**config.mk**
```make
export PLATFORM = asap7
export DESIGN_NAME = pwm_capture
export DESIGN_NICKNAME = d
export VERILOG_FILES = /design/src/rtl/pwm_capture.sv
export SDC_FILE = /design/constraint.sdc
export NUM_CORES = 1
export LEC_CHECK = 0
export ABC_AREA = 1
export BUFFER_PORTS_ARGS = -buffer_cell BUFx2_ASAP7_75t_R
export CAP_MARGIN = 10
export CORE_MARGIN = 1
export CORE_UTILIZATION = 25
export CORNER = TC
export DETAILED_ROUTE_END_ITERATION = 10
export GPL_TIMING_DRIVEN = 0
export PLACE_DENSITY = 0.41
export RECOVER_POWER = 100
export SETUP_SLACK_MARGIN = 2.0
export SYNTH_ARGS = -nofsm -noshare
export SYNTH_HDL_FRONTEND = slang
export SYNTH_SLANG_ARGS = --single-unit
```
**constraint.sdc**
```tcl
# times in ps, capacitances in fF
create_clock -name clock_clk -period 380 [get_ports clock_clk]
set_clock_uncertainty 10 [all_clocks]
set_input_delay 38 -clock clock_clk [delete_from_list [all_inputs] [get_ports clock_clk]]
set_output_delay 38 -clock clock_clk [all_outputs]
set_load 2 [all_outputs]
```
**src/rtl/pwm_capture.sv**
```systemverilog
// PWM receiver: measures high time and period in clock cycles, publishes matched pairs, flags signal loss.
// Optional glitch filter after the synchronizer is enabled with `define PWM_CAPTURE_FILTER_EN.
module pwm_capture #(
   parameter int unsigned TIMEOUT_CYCLES = 4000000,
   parameter int unsigned FILTER_LEN     = 4
) (
   input  logic        clock_clk,
   input  logic        reset_reset,
   input  logic        pwm_in,
   input  logic        ack,
   output logic [31:0] pulse_width,
   output logic [31:0] period,
   output logic        data_valid,
   output logic        new_data,
   output logic        timeout
);

   localparam int unsigned CNT_W = 32;
   localparam logic [CNT_W-1:0] TO_CNT  = CNT_W'(TIMEOUT_CYCLES);
   localparam logic [CNT_W-1:0] CNT_MAX = '1;

   typedef enum logic [1:0] {
      ST_WAIT_RISE,
      ST_HIGH,
      ST_LOW
   } state_t;

   state_t           r_state;
   logic [CNT_W-1:0] r_cnt;
   logic [CNT_W-1:0] r_width_tmp;
   logic             r_sync1;
   logic             r_sync2;
   logic             r_s_d;
   logic             w_s;
   logic             w_rise;
   logic             w_fall;

   // Two-flop synchronizer for the asynchronous input
   always_ff @(posedge clock_clk) begin
      if (reset_reset) begin
         r_sync1 <= 1'b0;
         r_sync2 <= 1'b0;
      end else begin
         r_sync1 <= pwm_in;
         r_sync2 <= r_sync1;
      end
   end

`ifdef PWM_CAPTURE_FILTER_EN
   localparam int unsigned FCW = (FILTER_LEN > 1) ? $clog2(FILTER_LEN) : 1;

   logic           r_filt;
   logic [FCW-1:0] r_fcnt;

   // Output follows the input only after FILTER_LEN consecutive differing samples
   always_ff @(posedge clock_clk) begin
      if (reset_reset) begin
         r_filt <= 1'b0;
         r_fcnt <= '0;
      end else if (r_sync2 != r_filt) begin
         if (r_fcnt == FCW'(FILTER_LEN - 1)) begin
            r_filt <= r_sync2;
            r_fcnt <= '0;
         end else begin
            r_fcnt <= r_fcnt + FCW'(1);
         end
      end else begin
         r_fcnt <= '0;
      end
   end

   assign w_s = r_filt;
`else
   logic w_unused_filter_len;

   assign w_unused_filter_len = ^32'(FILTER_LEN);
   assign w_s                 = r_sync2;
`endif

   assign w_rise = w_s & ~r_s_d;
   assign w_fall = ~w_s & r_s_d;

   // Measurement FSM, counter and registered outputs
   always_ff @(posedge clock_clk) begin
      if (reset_reset) begin
         r_state     <= ST_WAIT_RISE;
         r_cnt       <= '0;
         r_width_tmp <= '0;
         r_s_d       <= 1'b0;
         pulse_width <= '0;
         period      <= '0;
         data_valid  <= 1'b0;
         new_data    <= 1'b0;
         timeout     <= 1'b0;
      end else begin
         r_s_d      <= w_s;
         data_valid <= 1'b0;

         if (w_rise) begin
            r_cnt <= CNT_W'(1);
         end else if (r_cnt != CNT_MAX) begin
            r_cnt <= r_cnt + CNT_W'(1);
         end

         if (ack) begin
            new_data <= 1'b0;
         end

         case (r_state)
            ST_WAIT_RISE: begin
               if (w_rise) begin
                  r_state <= ST_HIGH;
               end
            end
            ST_HIGH: begin
               if (w_fall) begin
                  r_width_tmp <= r_cnt;
                  r_state     <= ST_LOW;
               end else if (r_cnt == TO_CNT) begin
                  timeout <= 1'b1;
                  r_state <= ST_WAIT_RISE;
               end
            end
            ST_LOW: begin
               // A publish overrides a same-cycle ack so the new pair is never lost
               if (w_rise) begin
                  pulse_width <= r_width_tmp;
                  period      <= r_cnt;
                  data_valid  <= 1'b1;
                  new_data    <= 1'b1;
                  timeout     <= 1'b0;
                  r_state     <= ST_HIGH;
               end else if (r_cnt == TO_CNT) begin
                  timeout <= 1'b1;
                  r_state <= ST_WAIT_RISE;
               end
            end
            default: begin
               r_state <= ST_WAIT_RISE;
            end
         endcase
      end
   end

endmodule

```
---- Word-level counts from Yosys, hierarchy flattened ----
Index checks and enable logic that the tools add are counted.
storage, ports and cells
  bits in registers ....................... 136
  input bits .............................. 4
operators by class
  bitwise logic cells ..................... 5
  add/sub/neg operators ................... 1
  multiplexer cells ....................... 15
  equal/unequal tests ..................... 6
  reduce and logical (&&, ||, !) cells .... 8
operators with widths
  cell                     number
  $add A32 B1 Y32 const B  1
  $eq A32 B22 Y1 const B   1
  $ne A32 B32 Y1 const B   1
  $mux W1                  9
  $mux W2                  4
  $pmux W2 S3              1
  $reduce_and A2 Y1        3
  $ne A2 B2 Y1 const B     2
  $reduce_bool A2 Y1       2
  $reduce_or A2 Y1         2
  $not A1 Y1               3
  $and A1 B1 Y1            2
  $eq A2 B1 Y1 const B     1
  $eq A2 B2 Y1 const B     1
  $logic_not A2 Y1         1
  $pmux W1 S2              1

---- Logic depth before layout (Yosys ltp) ----
Gate-level depths: netlist (run 1).
  depth after elaboration ................. 4
  mapped depth ............................ 8
  gate-level depth less buffers ........... 8

---- Least setup slack after synthesis (run 1) ----
Ideal clock, no wire load.
  path kind ............................... reg-to-reg
  start point ............................. register r_cnt[0]
  end point ............................... register r_cnt[22]
  cell stages (with the launch flop) ...... 9
  arrival time ............................ 263.8 ps
  buffers on the path ..................... 1
  setup slack ............................. 98.2 ps
  period minus slack after synthesis ...... 281.8 ps
  cell sequence ........................... DFFHQNx1 > NOR2x2 > NAND2x2 > NOR3x2 > NAND3x2 > INVx4 > NAND2x2 > BUFx12f > AOI21x1
on the way
  cells in the longest elaborated chain, start to end .. 1
  elaborated cells between the ends (all ways) .. 2
  those cells by class .................... add/sub: 1; eq/ne: 1
ends and longest elaborated chain
  item                                                      line      text
  from (decl)                                               29        logic [CNT_W-1:0] r_cnt;
  from (signal assigned)                                    102       r_cnt <= r_cnt + CNT_W'(1);
  $add A32 B1 Y32 / $ne A32 B32 Y1 (equally long branches)  102, 101
Parallel ways exist; a longest one is shown, timed or not.
A chain may end at the register's enable or synchronous reset.

---- Final worst setup path (run 1) ----
  start point ............................. register r_cnt[0]
  end point ............................... register r_cnt[25]
Same word-level chain as after synthesis.

==> impl_metrics.csv, run 1 <==
group,metric,value,unit
timing,hold_viol,0,
pwr,power_frac_comb,2.3,%
yosys,ys_types,26,
route,drc_errors,0,
finish,finalNetCount,735,
yosys,synth_warnings,1,
global_routing,grt_first_pass_wirelength,2.85,mm
critical_path,endpoint_kind,"flop",
timing,period_share,87.9,%
place,dp_hpwl,1.39,mm
worst_hold_path,hp-class,"in -> reg",
yosys,synthTopCellsByArea,"DFFHQNx1 (46%), AO22x1 (9.8%), OA21x2 (7.6%)",
global_routing,grt.total_usage,5.57,%
yosys,synth-seq-area-share,46.3,%
cts,cts_tree,"done",
pwr,p_leak,0.0982,µW
yosys,synth.ff_latch_count,136,
place,gp_congestion,0.553,
critical_path,critPathMaxFanout,10,
cts,cts_max_path_buffers,2,
global_routing,grt_pass1_vias,5183,
route,routed_wl,1.86,mm
place,numPlacedInstances,838,
yosys,syn_nets,637,
finish,syn2layout_area_growth,19.0,%
critical_path,arrival,400,ps
cts,h-tree-depth,4,
cts,ctsHoldBuffers,10,
floorplan,die_y,20.5,µm
pwr,peakVddDrop,2820,µV
global_routing,grt_use_m2,12.9,%
cts,ctsResizeCount,0,
route,drt_iter0_markers,106,
critical_path,cp.required,446,ps
outcome,status,"completed",
timing,finalMaxSlewViolations,0,
finish,layout-drive-gt1-share,33.7,%
global_routing,grt-ovfl-total,0,
cts,root_buffer,"BUFx4",
floorplan,rows,68,
cts,clock-sinks,136,
floorplan,coreArea,339,µm²
route,ant_nets,0,
floorplan,initial_utilization,25.3,%
route,vias,5472,
yosys,yosys.area.top_type_share,46.3,%
pwr,p_sw_share,21.2,%
pwr,power.density,9510,nW/µm²
timing,finalCriticalPeriod,334,ps
timing,setup_violations,0,
cts,cts_buffers,17,
yosys,yosysTopAreaCell,"DFFHQNx1",
pwr,intPower,764,µW
global_routing,grt_max_degree,17,
finish,multi_input_area,37.2,µm²
global_routing,gr-usage-m4,1.92,%
finish,regArea,39.7,µm²
route,routedWlPerCell,2.11,µm
yosys,synth_top_flop_cell,"DFFHQNx1",
timing,relSlewSlack,72.7,%
cts,clk_latency,86,ps
floorplan,die_x,20.5,µm
yosys,avgSynthCellArea,0.135,µm²
cts,post-cts-setup-buffers,0,
yosys,synth_cells,633,
finish,diodes,0,
route,routed_via_density,6.22,
timing,fmax,3.00,GHz
global_routing,grt_use_m3,10.9,%
yosys,syn_area,85.7,µm²
place,io_buffers,69,
finish,utilization,30.1,%
floorplan,io_pins,71,
route,first_pass_iters,3,
critical_path,cp-startpoint,"r_cnt[0]$_SDFFE_PP0P_",
critical_path,critPathLaunchType,"flop",
timing,tns,0,ps
yosys,synth.most_common_cell,"INVx1",
pwr,p_clk_share,53.4,%
floorplan,fp.dieArea,421,µm²
pwr,seqPwrFrac,44.3,%
yosys,async_flop_share,0,%
pwr,power,970,µW
timing,worstMarginPinSlew,87.4,ps
timing,rsz0062_at_grt,"no",
worst_hold_path,min_from,"pwm_in",
cts,clk_pin_slew,17,ps
pwr,p_switching,205,µW
yosys,ys_top_cells_by_count,"INVx1 (143), DFFHQNx1 (136), AO22x1 (64), OA21x2 (64), NOR2x1 (40)",
critical_path,crit_type,"reg -> reg",
finish,final_cells,880,
critical_path,timing.rr.start,"r_cnt[0]$_SDFFE_PP0P_",
finish,fillerInstances,1565,
flow_run,maxCapViolCount,0,
global_routing,grt-busiest-layer,"M2",
[metrics by stage]
stage                     setup slack [ps]  hold WS (ps)  cell area (µm²)
after floorplan                       98.2          35.0             85.7
after global placement                62.0          40.4             94.7
after detailed placement              60.6          39.1             94.7
after CTS                             56.8          9.95              102
after global routing                  25.8          6.25              102
final                                 46.2          13.1              102
[metal layers]
| metal | vias up | wire length (µm) |
|---|---|---|
| M4 | 62 | 96 |
| M2 | 2998 | 824 |
| M5 | 0 | 49 |
| M6 | 0 | 0 |
| M7 | - | 0 |
| M1 | 2217 | - |
| M3 | 195 | 887 |
[layout make-up]
type / instances / share of cell area, %
tap: 136 / 3.89
clock inverter: 7 / 0.900
timing repair buffer: 79 / 5.64
buffer: 29 / 2.44
inverter: 144 / 6.22
clock buffer: 25 / 5.60
multi-input combinational: 324 / 36.4
sequential: 136 / 38.9
[power groups by stage]
stage,combinational (µW),sequential [µW],clock (µW)
floorplan,17.3,443,0
global placement,21.2,443,0
detailed placement,21.5,443,0
CTS,23.0,429,527
global route,24.1,428,539
finish,22.4,429,518
[cells in the final DEF (no fill, tap or decap)]
master        instances
OAI21x1               2
INVx6                 3
NAND2x2               4
DFFHQNx1            136
OR3x1                 2
BUFx4                 1
OA21x2               64
NOR2x2                2
BUFx10               18
NAND3x1              11
BUFx4f                1
AOI211x1              1
INVx1               143
NOR2x1               41
NAND3x2               1
NAND2x1              27
INVx3                 2
AO21x1                6
AO22x1               64
BUFx24                4
CKINVDCx5p33          1
BUFx2               107
OR4x1                 1
BUFx12f               2
XOR2x2               26
INVx5                 1
NOR3x2                1
INVx4                 1
AND4x1                6
AND3x1               13
NOR3x1                5
AND2x2               11
AOI21x1              35
AND4x2                1
[kinds of logic after synthesis]
logic type,count (synthesis),share of synthesized area (%)
compound gates,172,23.3
buf+inv,173,10.3
flops,136,46.3
xor+xnor,26,4.86
simple gates,126,15.3
[final timing paths]
path | end | slack, ps | cells past startpoint
worst max-delay path | r_cnt[25]$_SDFFE_PP0P_ | 46 | 8
worst min-delay path | r_sync1$_SDFF_PP0_ | 13 | 5
worst max register to register | r_cnt[25]$_SDFFE_PP0P_ | 46 | 8
worst min register to register | r_sync2$_SDFF_PP0_ | 42 | 1
[critical path: stages, from the launching register on]
cell      delay, ps
DFFHQNx1         69
NOR2x1           43
NAND2x2          40
NOR3x2           32
NAND3x2          27
INVx4            11
NAND2x2          38
BUFx12f          34
AOI21x1          12
[flip-flops by register name (all words and copies together), names as in the netlist]
name	flops
r_width_tmp	32
r_sync1	1
period	32
new_data	1
r_sync2	1
r_cnt	32
r_s_d	1
timeout	1
data_valid	1
r_state	2
pulse_width	32
Power figures use the tool's default switching activity.
==> inputs of run 2 (changes only) <==
--- a/config.mk
+++ b/config.mk
@@ -8,7 +8,6 @@
 export ABC_AREA = 1
 export BUFFER_PORTS_ARGS = -buffer_cell BUFx2_ASAP7_75t_R
 export CAP_MARGIN = 10
-export CORE_MARGIN = 1
 export CORE_UTILIZATION = 25
 export CORNER = TC
 export DETAILED_ROUTE_END_ITERATION = 10
==> constraint.sdc (replaced) <==
# times in ps, capacitances in fF
create_clock -name clock_clk -period 380 [get_ports clock_clk]
set_clock_uncertainty 10 [all_clocks]
set_input_delay 76 -clock clock_clk [delete_from_list [all_inputs] [get_ports clock_clk]]
set_output_delay 76 -clock clock_clk [all_outputs]
set_load 2 [all_outputs]
==> impl_metrics.csv, run 2 (synthesis results as in run 1) <==
group,metric,value,unit
outcome,status,"completed",
cts,clk_pin_slew,15,ps
route,drc_errors,0,
place,numPlacedInstances,838,
cts,clock-sinks,136,
timing,finalMaxSlewViolations,0,
cts,cts_max_path_buffers,2,
floorplan,fp.dieArea,421,µm²
timing,worstMarginPinSlew,88.4,ps
route,first_pass_iters,3,
floorplan,io_pins,71,
timing,tns,0,ps
finish,syn2layout_area_growth,18.3,%
finish,final_common_cell,"INVx1",
route,routed_wl,1.85,mm
route,vias,5415,
pwr,peakVddDrop,2810,µV
critical_path,reg2reg_depth,8,
timing,hold_viol,0,
finish,final_cells,872,
floorplan,rows,68,
place,gp_congestion,0.553,
route,routedWlPerCell,2.12,µm
global_routing,grt_max_degree,17,
cts,post-cts-setup-buffers,0,
timing,finalCriticalPeriod,335,ps
critical_path,arrival,400,ps
timing,setup_violations,0,
pwr,power.density,9550,nW/µm²
cts,clk_latency,86,ps
route,ant_nets,0,
cts,root_buffer,"BUFx4",
route,wl_m2,820,µm
place,dp_hpwl,1.39,mm
floorplan,coreArea,339,µm²
finish,utilization,29.9,%
global_routing,grt.total_usage,5.55,%
route,wl_m3,884,µm
cts,h-tree-depth,4,
critical_path,critPathLaunchType,"flop",
timing,holdWs,7.55,ps
route,drt_iter0_markers,102,
cts,cts_buffers,17,
critical_path,crit_type,"reg -> reg",
floorplan,die_x,20.5,µm
finish,finalNetCount,727,
critical_path,critPathMaxFanout,10,
finish,layout_common_cells,"INVx1 (143), DFFHQNx1 (136), BUFx2 (99)",
global_routing,grt_first_pass_wirelength,2.84,mm
pwr,p_leak,0.0975,µW
critical_path,endpoint_kind,"flop",
flow_run,maxCapViolCount,0,
cts,cts_tree,"done",
pwr,power,969,µW
finish,diodes,0,
floorplan,die_y,20.5,µm
global_routing,grt-ovfl-total,0,
worst_hold_path,hold_depth,3,
global_routing,grt_pass1_vias,5154,
timing,fmax,2.99,GHz
route,routed_via_density,6.21,
finish,layout-drive-gt1-share,33.0,%
cts,ctsResizeCount,0,
place,io_buffers,69,
floorplan,initial_utilization,25.3,%
timing,period_share,88.1,%
timing,rsz0062_at_grt,"no",
cts,ctsHoldBuffers,1,
route,wl_m4,91,µm
worst_hold_path,hp-class,"in -> reg",
critical_path,cp.required,446,ps
timing,relSlewSlack,72.4,%
==> run 2: metal layers <==
metal | share of wire [%] | GRT usage (%) | vias to the layer above
M1 | - | - | 2201
M2 | 44 | 12.8 | 2979
M3 | 48 | 10.9 | 173
M4 | 4.9 | 1.91 | 62
M5 | 2.8 | 1.48 | 0
M6 | 0 | 0 | 0
M7 | 0 | 0 | -
==> run 2: path summary, 6_finish.rpt <==
check | start | end | slack (ps)
setup / recovery | r_cnt[0]$_SDFFE_PP0P_ | r_cnt[20]$_SDFFE_PP0P_ | 45
hold reg to reg | r_sync1$_SDFF_PP0_ | r_sync2$_SDFF_PP0_ | 42
setup reg to reg | r_cnt[0]$_SDFFE_PP0P_ | r_cnt[20]$_SDFFE_PP0P_ | 45
hold / removal | ack | new_data$_SDFF_PP0_ | 8
==> run 2: critical path: stages, from the launching register on <==
cell and delay, ps:
DFFHQNx1 69, NOR2x1 43, NAND2x2 40, NOR3x2 32, NAND3x2 27, INVx4 11, NAND2x2 38, BUFx12f 33
AOI21x1 11
==> run 2: per-stage QoR <==
stage,setup WS [ps],instance area (µm²)
2_1_floorplan,94.9,85.7
6_report,45.3,101
3_3_place_gp,44.2,94.7
5_1_grt,25.8,101
4_1_cts,56.8,101
3_5_place_dp,44.4,94.7
==> run 2: layout make-up <==
type / count / area [µm²]
Clock buffer: 25 / 5.72
Tap cell: 136 / 3.97
Clock inverter: 7 / 0.919
Buffer: 29 / 2.49
Multi-Input combinational cell: 324 / 37.2
Fill cell: 1562 / 238
Sequential cell: 136 / 39.7
Inverter: 144 / 6.34
Timing Repair Buffer: 71 / 5.18
==> run 2: report_power, final <==
part           switching [µW]  total [µW]  leakage (µW)  internal (µW)
logic                    14.1        21.3        0.0582           7.11
registers                1.69         429        0.0298            428
clock network             189         518       0.00960            329
==> inputs of run 3 (changes only) <==
==> constraint.sdc (replaced) <==
# times in ps, capacitances in fF
create_clock -name clock_clk -period 360 [get_ports clock_clk]
set_clock_uncertainty 10 [all_clocks]
set_input_delay 72 -clock clock_clk [delete_from_list [all_inputs] [get_ports clock_clk]]
set_output_delay 72 -clock clock_clk [all_outputs]
set_load 2 [all_outputs]
==> impl_metrics.csv, run 3 (synthesis results as in run 1) <==
group,metric,value,unit
outcome,status,"completed",
finish,finalNetCount,728,
critical_path,crit_chain,"NOR2x2, NAND2x2, NOR3x2, NAND3x1, INVx4, NAND2x2, BUFx12f, AOI21x1",
route,vias,5454,
timing,finalCriticalPeriod,330,ps
timing,hold_viol,0,
finish,regArea,39.7,µm²
route,routedWlPerCell,2.12,µm
route,drc_errors,0,
finish,layout-drive-gt1-share,33.1,%
route,ant_nets,0,
pwr,p_switching,216,µW
route,drt_iter0_markers,102,
cts,ctsHoldBuffers,3,
floorplan,initial_utilization,25.3,%
place,gp_congestion,0.553,
timing,worstMarginPinSlew,87.1,ps
route,first_pass_iters,3,
floorplan,fp.dieArea,421,µm²
finish,final_common_cell,"INVx1",
cts,cts_max_path_buffers,2,
place,io_buffers,69,
finish,fillerInstances,1563,
worst_hold_path,hp-class,"in -> reg",
critical_path,critPathMaxFanout,10,
floorplan,die_x,20.5,µm
cts,clk_latency,86,ps
timing,setup_violations,0,
timing,finalMaxSlewViolations,0,
critical_path,cp.required,426,ps
pwr,seqPwrFrac,44.3,%
cts,h-tree-depth,4,
finish,multi_input_area,37.1,µm²
critical_path,timing.critical_path.mode_cell,"NAND2x2",
timing,fmax,3.03,GHz
floorplan,die_y,20.5,µm
critical_path,critPathLaunchType,"flop",
timing,relSlewSlack,72.8,%
finish,diodes,0,
timing,fin_ws,30.5,ps
timing,tns,0,ps
cts,cts_buffers,17,
place,dp_hpwl,1.39,mm
global_routing,grt-ovfl-total,0,
floorplan,io_pins,71,
finish,layout_common_cells,"INVx1 (143), DFFHQNx1 (136), BUFx2 (100)",
pwr,p_clk_share,53.5,%
finish,syn2layout_area_growth,18.3,%
route,routed_wl,1.85,mm
cts,cts_tree,"done",
critical_path,arrival,395,ps
place,post-place-ws,28.4,ps
critical_path,crit_slowest_cell,"DFFHQNx1",
pwr,peakVddDrop,2970,µV
route,routed_via_density,6.25,
global_routing,grt_first_pass_wirelength,2.84,mm
pwr,intPower,806,µW
global_routing,grt_pass1_vias,5172,
global_routing,grt_max_degree,17,
cts,root_buffer,"BUFx4",
pwr,power_frac_comb,2.2,%
pwr,p_sw_share,21.2,%
cts,post-cts-setup-buffers,0,
finish,stdcell_area,101,µm²
cts,ctsResizeCount,0,
critical_path,max_stage_delay,73,ps
pwr,power.density,10100,nW/µm²
cts,clk_pin_slew,17,ps
finish,utilization,29.9,%
flow_run,maxCapViolCount,0,
floorplan,coreArea,339,µm²
timing,period_share,91.5,%
pwr,p_leak,0.0976,µW
cts,clock-sinks,136,
critical_path,crit_type,"reg -> reg",
floorplan,rows,68,
timing,rsz0062_at_grt,"no",
place,placed_cell_area,94.7,µm²
global_routing,grt.total_usage,5.55,%
critical_path,endpoint_kind,"flop",
[run 3: cell count changes in the layout (fill, tap and decap cells not counted), sizes merged]
cell  delta
BUF      +1
[run 3: path summary, 6_finish.rpt]
path	start	endpoint	slack (ps)	cells past startpoint
worst max-delay path	r_cnt[0]$_SDFFE_PP0P_	r_cnt[20]$_SDFFE_PP0P_	30	8
worst min-delay path	pwm_in	r_sync1$_SDFF_PP0_	13	3
worst max register to register	r_cnt[0]$_SDFFE_PP0P_	r_cnt[20]$_SDFFE_PP0P_	30	8
worst min register to register	r_sync1$_SDFF_PP0_	r_sync2$_SDFF_PP0_	42	1
[run 3: area by class of cell]
| cell class | instances | share of cell area, % |
|---|---|---|
| clock inverter | 7 | 0.905 |
| multi-input combinational | 324 | 36.6 |
| buffer | 29 | 2.46 |
| sequential | 136 | 39.1 |
| clock buffer | 25 | 5.63 |
| tap | 136 | 3.91 |
| timing repair buffer | 72 | 5.17 |
| inverter | 144 | 6.25 |
[run 3: metrics by stage]
| stage | total power (µW) | instances | hold WS, ps |
|---|---|---|---|
| global route | 1050 | 873 | 6.40 |
| finish | 1020 | 873 | 13.4 |
| floorplan | 486 | 633 | 38.7 |
| global placement | 490 | 838 | 40.4 |
| detailed placement | 491 | 838 | 39.1 |
| CTS | 1030 | 873 | 10.2 |
[run 3: worst max-delay path, delay by kind of cell, from the launching register on]
kind / cells / cell delay (ps)
and+or+nand+nor: 5 / 169
AOI/OAI and AO/OA: 1 / 11
DFF: 1 / 73
buffers and inverters: 2 / 47
[run 3: routing by layer]
layer	global-route usage, %	up-vias	wire length (µm)
M3	10.9	180	886
M5	1.46	2	49
M6	0	0	0
M2	12.8	3006	821
M7	0	-	0
M4	1.92	62	91
M1	-	2204	-
[run 3: power by group through the flow]
stage          sequential (µW)  combinational [µW]  clock (µW)
2_1_floorplan              468                18.2           0
5_1_grt                    452                24.4         569
6_report                   453                22.7         547
3_5_place_dp               468                22.7           0
3_3_place_gp               468                22.4           0
4_1_cts                    453                23.3         556
